===== src/rtl/digit_scan_ctrl.sv =====
// Scan controller for a four-digit seven-segment display: double-buffered value,
// frame-aligned updates, per-dwell blanking and lamp test, all outputs registered.
module digit_scan_ctrl #(
  parameter int SCAN_DIV     = 4096,
  parameter int BLANK_CYCLES = 16
) (
  input  logic        clk,
  input  logic        rst,
  input  logic        load,
  input  logic [15:0] digits_in,
  input  logic [3:0]  dp_in,
  input  logic        lamp_test,
  output logic [3:0]  showDigit,
  output logic [5:0]  showNum,
  output logic        pending,
  output logic        frame_done
);

  localparam int            CW        = $clog2(SCAN_DIV);
  localparam logic [CW-1:0] DWELL_MAX = CW'(SCAN_DIV - 1);
  localparam logic [CW:0]   BLANK_LIM = (CW + 1)'(BLANK_CYCLES);
  localparam logic [5:0]    LAMP_CODE = 6'b101111;

  logic [CW-1:0] dwell_q, dwell_d;
  logic [1:0]    pos_q, pos_d;
  logic [15:0]   act_dig_q, act_dig_d;
  logic [3:0]    act_dp_q, act_dp_d;
  logic [15:0]   pend_dig_q, pend_dig_d;
  logic [3:0]    pend_dp_q, pend_dp_d;
  logic          pend_vld_q, pend_vld_d;
  logic [3:0]    show_digit_q, show_digit_d;
  logic [5:0]    show_num_q, show_num_d;
  logic          frame_done_q, frame_done_d;
  logic          wrap_s;
  logic          boundary_s;
  logic          blank_s;

  function automatic logic [3:0] pick_nibble(input logic [15:0] v, input logic [1:0] idx);
    logic [3:0] nib;
    case (idx)
      2'd0:    nib = v[3:0];
      2'd1:    nib = v[7:4];
      2'd2:    nib = v[11:8];
      2'd3:    nib = v[15:12];
      default: nib = 4'd0;
    endcase
    return nib;
  endfunction

  // Next-state for scan position, buffers, and the registered outputs.
  always_comb begin
    wrap_s       = (dwell_q == DWELL_MAX);
    boundary_s   = wrap_s && (pos_q == 2'd3);
    dwell_d      = wrap_s ? {CW{1'b0}} : dwell_q + CW'(1);
    pos_d        = wrap_s ? pos_q + 2'd1 : pos_q;
    act_dig_d    = act_dig_q;
    act_dp_d     = act_dp_q;
    pend_dig_d   = pend_dig_q;
    pend_dp_d    = pend_dp_q;
    pend_vld_d   = pend_vld_q;

    // A load on the boundary bypasses the buffer and discards anything older.
    if (load) begin
      if (boundary_s) begin
        act_dig_d  = digits_in;
        act_dp_d   = dp_in;
        pend_vld_d = 1'b0;
      end else begin
        pend_dig_d = digits_in;
        pend_dp_d  = dp_in;
        pend_vld_d = 1'b1;
      end
    end else if (boundary_s && pend_vld_q) begin
      act_dig_d  = pend_dig_q;
      act_dp_d   = pend_dp_q;
      pend_vld_d = 1'b0;
    end else begin
      pend_vld_d = pend_vld_q;
    end

    blank_s      = ({1'b0, dwell_d} < BLANK_LIM);
    show_digit_d = {2'b00, pos_d} + 4'd1;
    if (lamp_test) begin
      show_num_d = LAMP_CODE;
    end else if (blank_s) begin
      show_num_d = 6'b000000;
    end else begin
      show_num_d = {act_dp_d[pos_d], 1'b0, pick_nibble(act_dig_d, pos_d)};
    end
    frame_done_d = boundary_s;
  end

  // State and output registers.
  always_ff @(posedge clk or posedge rst) begin
    if (rst) begin
      dwell_q      <= {CW{1'b0}};
      pos_q        <= 2'd0;
      act_dig_q    <= 16'h0000;
      act_dp_q     <= 4'b0000;
      pend_dig_q   <= 16'h0000;
      pend_dp_q    <= 4'b0000;
      pend_vld_q   <= 1'b0;
      show_digit_q <= 4'd1;
      show_num_q   <= 6'b000000;
      frame_done_q <= 1'b0;
    end else begin
      dwell_q      <= dwell_d;
      pos_q        <= pos_d;
      act_dig_q    <= act_dig_d;
      act_dp_q     <= act_dp_d;
      pend_dig_q   <= pend_dig_d;
      pend_dp_q    <= pend_dp_d;
      pend_vld_q   <= pend_vld_d;
      show_digit_q <= show_digit_d;
      show_num_q   <= show_num_d;
      frame_done_q <= frame_done_d;
    end
  end

  assign showDigit  = show_digit_q;
  assign showNum    = show_num_q;
  assign pending    = pend_vld_q;
  assign frame_done = frame_done_q;

endmodule


===== config.mk =====
export PLATFORM = ihp-sg13g2
export DESIGN_NAME = digit_scan_ctrl
export DESIGN_NICKNAME = d
export VERILOG_FILES = /design/src/rtl/digit_scan_ctrl.sv
export SDC_FILE = /design/constraint.sdc
export NUM_CORES = 1
export LEC_CHECK = 0
export BUFFER_PORTS_ARGS = -buffer_cell sg13g2_buf_2
export CORE_MARGIN = 30
export CORE_UTILIZATION = 40
export CTS_CLUSTER_DIAMETER = 50
export DETAILED_ROUTE_END_ITERATION = 10
export GPL_TIMING_DRIVEN = 0
export PLACE_DENSITY = 0.56
export SLEW_MARGIN = 20
export SYNTH_ARGS = -nofsm -noshare
export SYNTH_HDL_FRONTEND = slang
export SYNTH_SLANG_ARGS = --single-unit

===== constraint.sdc =====
create_clock -name clk -period 1.73 [get_ports clk]
set_clock_uncertainty 0.05 [all_clocks]
set_input_delay 0.0865 -clock clk [delete_from_list [all_inputs] [get_ports clk]]
set_output_delay 0.0865 -clock clk [all_outputs]
set_load 0.02 [all_outputs]

* Word-level counts from Yosys, hierarchy flattened
Index checks and enable logic that the tools add are counted.
Word-level totals: register bits 65, output and inout bits 12
Cells by class: multiplexer cells 16, order comparisons 2, equal/unequal tests 5, bitwise operators 1, add/sub/neg operators 3, reduce and logical (&&, ||, !) cells 5
Operator list (number):
- $mux W16 | 3
- $pmux W4 S4 | 1
- $add A12 B1 Y12 const B | 1
- $eq A12 B12 Y1 const B | 1
- $lt A12 B5 Y1 const B | 1
- $mux W12 | 1
- $mux W4 | 3
- $mux W6 | 2
- $eq A2 B2 Y1 const B | 3
- $mux W1 | 4
- $add A2 B1 Y3 const B | 1
- $lt A2 B3 Y1 const B | 1
- $add A2 B1 Y2 const B | 1
- $bmux W1 S2 | 1
- $eq A2 B1 Y1 const B | 1
- $logic_and A1 B1 Y1 | 2
- $logic_not A2 Y1 | 1
- $mux W2 | 1
- $reduce_and A2 Y1 | 1
- $reduce_bool A2 Y1 | 1
- $not A1 Y1 | 1

* Depth between registers and ports, before layout
Gate-level depths: netlist (run 1).
depth in word-level cells 9, mapped depth 8, depth with buffers taken out 6

* Least setup slack after synthesis (run 1)
Ideal clock, no wire load.
path kind register to register, start register dwell_q[1], end register show_num_q[2], in the netlist showNum[2], buffers on the path 2, stages on the path, launching flop included 9, slack 0.282 ns, period minus slack after synthesis 1.448 ns, arrival time 1.276 ns, data required time 1.559 ns, cell sequence dfrbpq_1 > nand4_1 > or4_1 > buf_4 > or2_1 > buf_4 > a21oi_2 > a221oi_1 > or3_1
On the way: longest elaborated chain between the ends 8
Ends and longest elaborated chain:
- start, declared | line 24 | logic [CW-1:0] dwell_q, dwell_d;
- start signal, assigned | line 96 | dwell_q <= {CW{1'b0}};
- start signal, assigned | line 107 | dwell_q <= dwell_d;
- branches (longest 6 deep; another with $add A12 B1 Y12)
- $mux W6 (*) | line 85 | end else if (blank_s) begin
- $mux W6 (*) | line 83 | if (lamp_test) begin
- net show_num_d[2] | line 32 | logic [5:0] show_num_q, show_num_d;
- end signal, assigned | line 115 | show_num_q <= show_num_d;
- end, declared | line 32
Mark *: on every way through the listed nets, which the timed path passes. A chain may end at the register's enable or synchronous reset.

* Worst setup path after layout (run 1)
start register dwell_q[1], end register pend_dig_q[3]
On the way: longest elaborated chain between the ends 4
Ends and longest elaborated chain:
- $eq A12 B12 Y1 | line 52 | wrap_s = (dwell_q == DWELL_MAX);
- $logic_and A1 B1 Y1 | line 53 | boundary_s = wrap_s && (pos_q == 2'd3);
- $not A1 Y1 (no line)
- $reduce_and A2 Y1 (no line)
- end signal, assigned | line 111 | pend_dig_q <= pend_dig_d;
- end, declared | line 28 | logic [15:0] pend_dig_q, pend_dig_d;
Every way passes these cells.

==> results.json, run 1 <==
{
  "status": "complete, but fails checks",
  "violations": "fanout limit",
  "hold_viol_final": 0,
  "finalNonFillerCells": 381,
  "die_height_um": 176,
  "slew_headroom_pct": 88.2,
  "grt_pass1_vias": 2558,
  "nets": 407,
  "core_area_mm2": 0.0131,
  "wl_mm": 10.7,
  "finalCritPeriodShare_pct": 91.8,
  "place_congestion": 0.490,
  "cts_root_buffer": "buf_4",
  "yosys_register_bits": 64,
  "overflow": 0,
  "synth_area_per_cell_um2": 19.5,
  "firstDrtPassIters": 4,
  "start_util_pct": 41.2,
  "ys_types": 31,
  "seq_area_frac_synth_pct": 58.0,
  "timing_worst_setup_path_type": "reg2reg",
  "syn_area_mm2": 0.00541,
  "via_per_inst": 6.06,
  "drt_iter0_markers": 73,
  "slew_violations": 0,
  "n_antenna_cell": 0,
  "final_cell_mix": "63 x dfrbpq_1, 39 x buf_2, 33 x buf_1",
  "routedWlPerCell_um": 28.2,
  "yosysTopAreaCellShare_pct": 58.0,
  "reg2reg_slack_ns": 0.14,
  "rows": 30,
  "vdd_drop_max_mv": 5.93,
  "clkTransAtPathRegs_ns": 0.03,
  "setup_viol": 0,
  "grt_max_degree": 17,
  "p_per_area_mw_per_mm2": 498,
  "final_area_mm2": 0.00676,
  "area_delta_synth_final_pct": 25.0,
  "ant_nets": 0,
  "vias": 2309,
  "tns_ns": 0,
  "final_common_cell": "dfrbpq_1",
  "cp-end-kind": "flip-flop",
  "cts_tree": "built",
  "antenna_found_initial": 0,
  "numCtsBuffers": 17,
  "cts.htree.levels": 4,
  "ios": 36,
  "critPathLaunchType": "flip-flop",
  "design.die.area_mm2": 0.0311,
  "drv_fanout": 1,
  "hpwl_mm": 8.12,
  "grtUsageTotal_pct": 4.87,
  "power.leakage_uw": 0.445,
  "critPathArrivalTime_ns": 1.75,
  "crit_fanout": 8,
  "die_x_um": 176,
  "min_period_ns": 1.59,
  "place_area_mm2": 0.00591,
  "crit_required_ns": 1.89,
  "cts.path.max_buffers": 2,
  "syn_inst": 278,
  "synth_area_leaders": "dfrbpq_1 58%, mux2_1 7.7%, o21ai_1 5.2%",
  "drive_gt1_share_pct": 18.4,
  "place_inst": 339,
  "maxCapViolations": 0,
  "tapCellCount": 0,
  "drc": 0,
  "worst_pin_slew_ns": 0.297,
  "yosys.area.top_type": "dfrbpq_1",
  "grt_pass1_wl_mm": 16.6,
  "numPortBuffers": 33,
  "max_freq_ghz": 0.630,
  "yosys_warnings": 1,
  "clkSinkCount": 64,
  "clock_latency_ns": 0.33,
  "min_path_type": "in2reg"
}
-- cell type report --
type / instances / area, um2
plain buffers: 17 / 221
fillers: 728 / 6360
clock buffers: 17 / 392
tie cells: 2 / 14.5
repair buffers: 85 / 913
inverters: 10 / 54.4
multi-input cells: 186 / 2030
flip-flops and latches: 64 / 3140
-- final timing paths --
path / start / endpoint / depth (start not counted)
max reg2reg: dwell_q[1] / pend_dig_q[3] / 10
min reg2reg: dwell_q[0] / dwell_q[0] / 1
max in group asynchronous: rst / act_dp_q[3] / 5
min in group asynchronous: rst / act_dig_q[6] / 4
max: dwell_q[1] / pend_dig_q[3] / 10
min: load / act_dig_q[0] / 3
-- state kept, by name, summed over array words and instances, names as in the netlist, 2 cells and up --
| signal | cells |
|---|---|
| showNum | 5 |
| pend_dp_q | 4 |
| dwell_q | 12 |
| pos_q | 2 |
| showDigit | 3 |
| pend_dig_q | 16 |
| act_dig_q | 16 |
| act_dp_q | 4 |
-- metrics by stage --
step | util, % | setup WS, ns | total power (uW) | hold WS, ns
after floorplan | - | 0.265 | 2180 | 0.134
after global placement | 43.6 | -0.234 | 2240 | 0.224
after detailed placement | 45.1 | -0.294 | 2250 | 0.229
after CTS | 51.0 | 0.0293 | 3380 | 0.0221
after global routing | 51.5 | -0.0131 | 3470 | 0.0391
final | 51.5 | 0.142 | 3370 | 0.0338
-- cells by family after synthesis --
logic type | share of synthesized area [%]
and+or+nand+nor | 13.7
AOI/OAI and AO/OA | 12.1
DFF | 58.0
buffers and inverters | 4.56
muxes | 7.72
xor gates and xnor gates | 3.76
other | 0.134
-- cell usage after synthesis --
master     n
a21o_1     3
a21oi_1    8
a21oi_2    1
a221oi_1   3
a22oi_1   19
and2_1     8
and3_1     2
buf_1      8
buf_16     1
buf_2      5
buf_4      3
dfrbpq_1  64
inv_1     10
mux2_1    23
nand2_1   25
nand2b_1   4
nand3_1    4
nand4_1    3
nor2_1    13
nor2_2     1
nor2b_1    2
nor3_1     6
nor4_1     7
nor4_2     1
o21ai_1   31
or2_1      6
or3_1      1
or4_1      1
tielo      1
xnor2_1   10
xor2_1     4
-- worst max-delay path: stages, from the launching register on --
cell and delay [ns]:
dfrbpq_1 0.21, nand4_1 0.17, buf_1 0.10, or4_1 0.21, buf_4 0.11, buf_16 0.08
buf_4 0.09, nand2_1 0.09, buf_8 0.10, buf_8 0.08, mux2_1 0.16
-- report_power, final --
group | internal [uW] | switching, uW
sequential | 2050 | 24.2
clock | 695 | 400
combinational | 107 | 90.7
total | 2850 | 515
-- what timing repair did --
action                                  in CTS  in global routing
endpoints found under the hold margin       39                  0
endpoints found under the setup margin      27                 22
gates resized for setup                      5                 10
pin swaps                                    3                  5
setup buffers                                3                  1
hold buffers                                21                  0
-- routing by layer --
metal	global-route usage, %	vias up	wire length [um]
Metal1	-	1232	-
Metal2	11.7	1037	5630
Metal3	8.12	40	4880
Metal4	0.0573	0	223
Metal5	0	-	0
Note: power is estimated with default switching activity, not from simulation.
==> run 2, diff against run 1 <==
--- a/config.mk
+++ b/config.mk
@@ -6,11 +6,11 @@
 export NUM_CORES = 1
 export LEC_CHECK = 0
 export BUFFER_PORTS_ARGS = -buffer_cell sg13g2_buf_2
-export CORE_MARGIN = 30
+export CORE_MARGIN = 20
 export CORE_UTILIZATION = 40
 export CTS_CLUSTER_DIAMETER = 50
 export DETAILED_ROUTE_END_ITERATION = 10
-export GPL_TIMING_DRIVEN = 0
+export GPL_TIMING_DRIVEN = 1
 export PLACE_DENSITY = 0.56
 export SLEW_MARGIN = 20
 export SYNTH_ARGS = -nofsm -noshare
==> constraint.sdc (replaced) <==
create_clock -name clk -period 1.65 [get_ports clk]
set_clock_uncertainty 0.05 [all_clocks]
set_input_delay 0.0825 -clock clk [delete_from_list [all_inputs] [get_ports clk]]
set_output_delay 0.0825 -clock clk [all_outputs]
set_load 0.02 [all_outputs]
==> run 2 against run 1 <==
  * The run still ends with fanout limit unresolved
  * First-iteration DRC count fell by 1.4%
  * Clock power rose by 5%
  * Sequential share of layout area rose by 0.80 points
  * Highest routed layer unchanged
==> results.json, run 2 (synthesized netlist as in run 1, its figures left out) <==
{
  "nets": 407,
  "wl_mm": 9.65,
  "r2r_cells": 8,
  "seq_power_share_pct": 61.8,
  "reg2reg_slack_ns": 0.12,
  "fillers": 726,
  "timing.rr.start": "dwell_q[10]",
  "vias": 2291,
  "p_switching_uw": 532,
  "numPortBuffers": 33,
  "die_height_um": 156,
  "grtUsageTotal_pct": 5.85,
  "place_congestion": 0.486,
  "antenna_found_initial": 0,
  "clkSinkCount": 64,
  "via_per_inst": 6.01,
  "numCtsBuffers": 17,
  "overflow": 0,
  "drt_iter0_markers": 72,
  "critPathArrivalTime_ns": 1.68,
  "grt_max_degree": 17,
  "slew_violations": 0,
  "crit_fanout": 6,
  "slowest_stage": "dfrbpq_1",
  "hold_viol_final": 0,
  "r2r_end": "showNum[0]",
  "finalCritPeriodShare_pct": 92.6,
  "max_freq_ghz": 0.655,
  "drc": 0,
  "area_delta_synth_final_pct": 22.8,
  "worst_pin_slew_ns": 0.233,
  "status": "complete, but fails checks",
  "firstDrtPassIters": 4,
  "cts_root_buffer": "buf_4",
  "clock_latency_ns": 0.33,
  "crit_required_ns": 1.81,
  "grt_pass1_wl_mm": 15.6,
  "cp-end-kind": "flip-flop",
  "design.die.area_mm2": 0.0244,
  "cts.path.max_buffers": 2,
  "cts_tree": "built",
  "grt_pass1_vias": 2512,
  "clkTransAtPathRegs_ns": 0.03,
  "slowest_delay_ns": 0.22,
  "netSwitchingFraction_pct": 15.1,
  "drive_gt1_share_pct": 16.5,
  "post-route-util_pct": 50.7,
  "routedWlPerCell_um": 25.3,
  "violations": "fanout limit",
  "ios": 36,
  "die_x_um": 156,
  "min_period_ns": 1.53,
  "pwr-share-clk_pct": 32.6,
  "reg_top3": "act_dig_q (16), pend_dig_q (16), dwell_q (12)",
  "start_util_pct": 41.2,
  "final_cell_mix": "63 x dfrbpq_1, 40 x buf_2, 38 x buf_1",
  "n_antenna_cell": 0,
  "tapCellCount": 0,
  "vdd_drop_max_mv": 4.97,
  "cp_cell_sequence": "nand4_1, buf_1, nor3_1, buf_2, mux2_1, and2_1, nor4_1, a21oi_1",
  "final_common_cell": "dfrbpq_1",
  "ant_nets": 0,
  "slew_headroom_pct": 90.7,
  "hpwl_mm": 7.36,
  "rows": 30,
  "power.leakage_uw": 0.452,
  "timing_worst_setup_path_type": "reg2reg",
  "drv_fanout": 1,
  "min_path_type": "in2async",
  "cellInternalPower_uw": 2980,
  "p_per_area_mw_per_mm2": 529,
  "critPathLaunchType": "flip-flop",
  "power.total_uw": 3520,
  "p_comb_share_pct": 5.6,
  "core_area_mm2": 0.0131,
  "maxCapViolations": 0,
  "setup_viol": 0,
  "cts.htree.levels": 4
}
-- run 2: changes by cell type in the layout (fill, tap and decap cells not counted) --
cell           previous run  this run
buf_16                    1         0
buf_2                    39        40
dlygate4sd3_1            21        22
buf_4                     5         3
nor3_2                    1         0
nor3_1                    5         6
buf_1                    33        38
buf_8                    20        16
-- run 2: area by class of cell --
cell class	count	area, um2	area share (%)
clock buffers	17	392	5.90
flip-flops and latches	64	3140	47.2
multi-input cells	186	2020	30.4
tie cells	2	14.5	0.218
repair buffers	102	1030	15.5
inverters	10	54.4	0.819
-- run 2: worst max path at each step --
stage	start	endpoint	slack [ns]
floorplan	rst	act_dig_q[0]	0.19
global placement	dwell_q[10]	showNum[0]	0.15
detailed placement	dwell_q[0]	showNum[5]	0.11
CTS	dwell_q[0]	showNum[5]	0.09
global route	dwell_q[10]	showNum[0]	-0.009
finish	dwell_q[10]	showNum[0]	0.12
-- run 2: what timing repair did --
action,CTS,global route
setup endpoints to repair,0,4
setup buffers,0,2
resized for setup,0,2
endpoints found under the hold margin,40,0
hold buffers,22,0
-- run 2: critical path, delay by kind of cell (launching register included) --
family,cells,cell delay [ns]
multiplexers,1,0.17
flip-flops,1,0.22
buffers and inverters,2,0.28
AO/OA/AOI/OAI,1,0.10
AND/OR/NAND/NOR,4,0.58
-- run 2: per-stage QoR --
step | cells | hold WS (ns) | instance area [um2] | setup slack (ns) | setup TNS, ns
6_report | 381 | 0.0506 | 6640 | 0.123 | 0
5_1_grt | 381 | 0.0511 | 6640 | -0.00907 | -0.0168
4_1_cts | 379 | 0.0556 | 6620 | 0.0881 | 0
3_5_place_dp | 340 | 0.228 | 5870 | 0.110 | 0
3_3_place_gp | 340 | 0.226 | 5870 | 0.147 | 0
2_1_floorplan | 279 | 0.130 | 5420 | 0.189 | 0
-- run 2: per-layer routing --
layer / GRT usage, % / share of wire [%] / routed length (um) / vias up
Metal1: - / - / - / 1237
Metal2: 14.7 / 53 / 5110 / 1033
Metal3: 9.37 / 46 / 4420 / 21
Metal4: 0 / 1.3 / 126 / 0
Metal5: 0 / 0 / 0 / -
-- run 2: power by group through the flow --
stage	Combinational, uW	Sequential, uW	Clock [uW]
CTS	198	2170	1180
global placement	164	2190	0
global route	216	2180	1240
finish	196	2170	1150
floorplan	98.1	2190	0
detailed placement	166	2190	0
==> run 3, diff against run 2 <==
--- a/config.mk
+++ b/config.mk
@@ -6,12 +6,14 @@
 export NUM_CORES = 1
 export LEC_CHECK = 0
 export BUFFER_PORTS_ARGS = -buffer_cell sg13g2_buf_2
+export CELL_PAD_IN_SITES_DETAIL_PLACEMENT = 1
+export CELL_PAD_IN_SITES_GLOBAL_PLACEMENT = 1
 export CORE_MARGIN = 20
-export CORE_UTILIZATION = 40
+export CORE_UTILIZATION = 47
 export CTS_CLUSTER_DIAMETER = 50
 export DETAILED_ROUTE_END_ITERATION = 10
 export GPL_TIMING_DRIVEN = 1
-export PLACE_DENSITY = 0.56
+export PLACE_DENSITY = 0.77
 export SLEW_MARGIN = 20
 export SYNTH_ARGS = -nofsm -noshare
 export SYNTH_HDL_FRONTEND = slang
==> run 3 against run 2 <==
  * The flow still finishes with violations (fanout limit)
  * Wire length is 9.0% higher
  * Utilization increased by 11 points
  * Via count increased by 3.4%
  * Count of clock-buffer cells in the layout unchanged
  * Combinational power grew 3%
  * Final area increased by 0.55%
  * Cell count up 0.79%
  * Sequential power about the same
  * Non-clock buffer count rose by 3
  * First-iteration DRC count increased by 33%
  * Critical path type unchanged
  * Largest cell class unchanged
==> results.json, run 3 (synthesized netlist as in run 1, its figures left out) <==
{
  "post-route-util_pct": 61.2,
  "violations": "fanout limit",
  "routedWlPerCell_um": 27.4,
  "p_switching_uw": 542,
  "clock_latency_ns": 0.34,
  "worst_pin_slew_ns": 0.264,
  "pwr-share-clk_pct": 32.7,
  "p_per_area_mw_per_mm2": 528,
  "fin_ws_ns": 0.0973,
  "max_freq_ghz": 0.644,
  "final_cell_mix": "64 x dfrbpq_1, 41 x buf_1, 40 x buf_2",
  "crit_required_ns": 1.81,
  "place_area_mm2": 0.00589,
  "seq_power_share_pct": 61.6,
  "drt_iter0_markers": 96,
  "start_util_pct": 49.5,
  "slowest_stage": "dfrbpq_1",
  "final_common_cell": "dfrbpq_1",
  "area_delta_synth_final_pct": 23.5,
  "slew_headroom_pct": 89.5,
  "status": "complete, but fails checks",
  "grt_max_degree": 17,
  "timing_worst_setup_path_type": "reg2reg",
  "cp-end-kind": "flip-flop",
  "p_comb_share_pct": 5.7,
  "overflow": 0,
  "cellInternalPower_uw": 2980,
  "use_metal4_pct": 0,
  "die_height_um": 147,
  "numPortBuffers": 33,
  "drv_fanout": 1,
  "nets": 410,
  "grt.busiest_layer": "Metal2",
  "hpwl_mm": 7.71,
  "cts.htree.levels": 4,
  "vdd_drop_max_mv": 6.79,
  "grt_pass1_vias": 2594,
  "tapCellCount": 0,
  "drc": 0,
  "cts_tree": "built",
  "crit_fanout": 8,
  "grt_util_metal3_pct": 11.0,
  "grtUsageTotal_pct": 7.05,
  "drive_gt1_share_pct": 16.4,
  "die_x_um": 147,
  "place_ws_ns": -0.00618,
  "core_area_mm2": 0.0109,
  "hold_viol_final": 0,
  "setup_viol": 0,
  "place_congestion": 0.490,
  "critPathArrivalTime_ns": 1.71,
  "min_path_type": "in2async",
  "netSwitchingFraction_pct": 15.4,
  "grt_pass1_wl_mm": 17.0,
  "place_inst": 341,
  "vias": 2368,
  "slew_violations": 0,
  "design.die.area_mm2": 0.0217,
  "antenna_found_initial": 0,
  "firstDrtPassIters": 4,
  "gr-usage-metal2_pct": 18.1,
  "maxCapViolations": 0,
  "clkSinkCount": 64,
  "slowest_delay_ns": 0.23,
  "finalNonFillerCells": 384,
  "critPathLaunchType": "flip-flop",
  "finalCritPeriodShare_pct": 94.1,
  "via_per_inst": 6.17,
  "rows": 27,
  "n_antenna_cell": 0,
  "power.leakage_uw": 0.280,
  "ios": 36,
  "numCtsBuffers": 17,
  "cts_root_buffer": "buf_4",
  "wl_mm": 10.5,
  "clkTransAtPathRegs_ns": 0.03,
  "final_area_mm2": 0.00668,
  "cp_cell_sequence": "nand4_1, buf_2, buf_1, nor3_2, buf_8, mux2_1, and2_1, nor4_1, a21oi_1",
  "cts.path.max_buffers": 2,
  "reg_top3": "act_dig_q (16), pend_dig_q (16), dwell_q (12)",
  "power.total_uw": 3520,
  "min_period_ns": 1.55,
  "ant_nets": 0
}
[run 3: stage by stage]
stage          hold WS (ns)   TNS, ns
2_1_floorplan         0.130         0
3_3_place_gp          0.227         0
3_5_place_dp          0.235  -0.00618
4_1_cts              0.0363         0
5_1_grt              0.0552   -0.0293
6_report             0.0528         0
[run 3: layer usage]
layer   wire length [um]  vias up
Metal5                 0        -
Metal4               140        0
Metal3              4510       24
Metal2              5870     1099
Metal1                 -     1245
[run 3: critical path: cells and delay by family (launching register included)]
kind                   cells  cell delay [ns]
AND/OR/NAND/NOR            4             0.56
multiplexers               1             0.16
buffers and inverters      3             0.32
flip-flops                 1             0.23
AO/OA/AOI/OAI              1             0.11
[run 3: final timing paths]
path | startpoint | end | slack (ns) | cells past startpoint
max in group asynchronous | rst | act_dig_q[15] | 1.04 | 4
min | rst | pend_dig_q[10] | 0.05 | 2
min reg2reg | act_dig_q[3] | act_dig_q[3] | 0.24 | 2
min in group clk | act_dig_q[3] | act_dig_q[3] | 0.24 | 2
max reg2reg | dwell_q[0] | showNum[0] | 0.1 | 9
max | dwell_q[0] | showNum[0] | 0.1 | 9
[run 3: power groups by stage]
stage          clock [uW]  sequential (uW)  combinational [uW]
2_1_floorplan           0             2190                98.1
5_1_grt              1250             2180                 221
4_1_cts              1170             2170                 201
6_report             1150             2170                 201
3_3_place_gp            0             2190                 162
3_5_place_dp            0             2190                 167
[run 3: cell type report]
cell class                 count  area (um2)
fill                         652        4240
clock buffer                  17         392
timing repair buffer         105        1060
tie                            2        14.5
inverter                      10        54.4
multi-input combinational    186        2030
sequential                    64        3140
[run 3: timing repair]
| item | 4_1_cts | 5_1_grt |
|---|---|---|
| pin swaps | 0 | 2 |
| setup endpoints to repair | 1 | 24 |
| setup buffers | 0 | 4 |
| gates resized for setup | 1 | 2 |
| endpoints found under the hold margin | 39 | 0 |
| hold buffers | 22 | 0 |
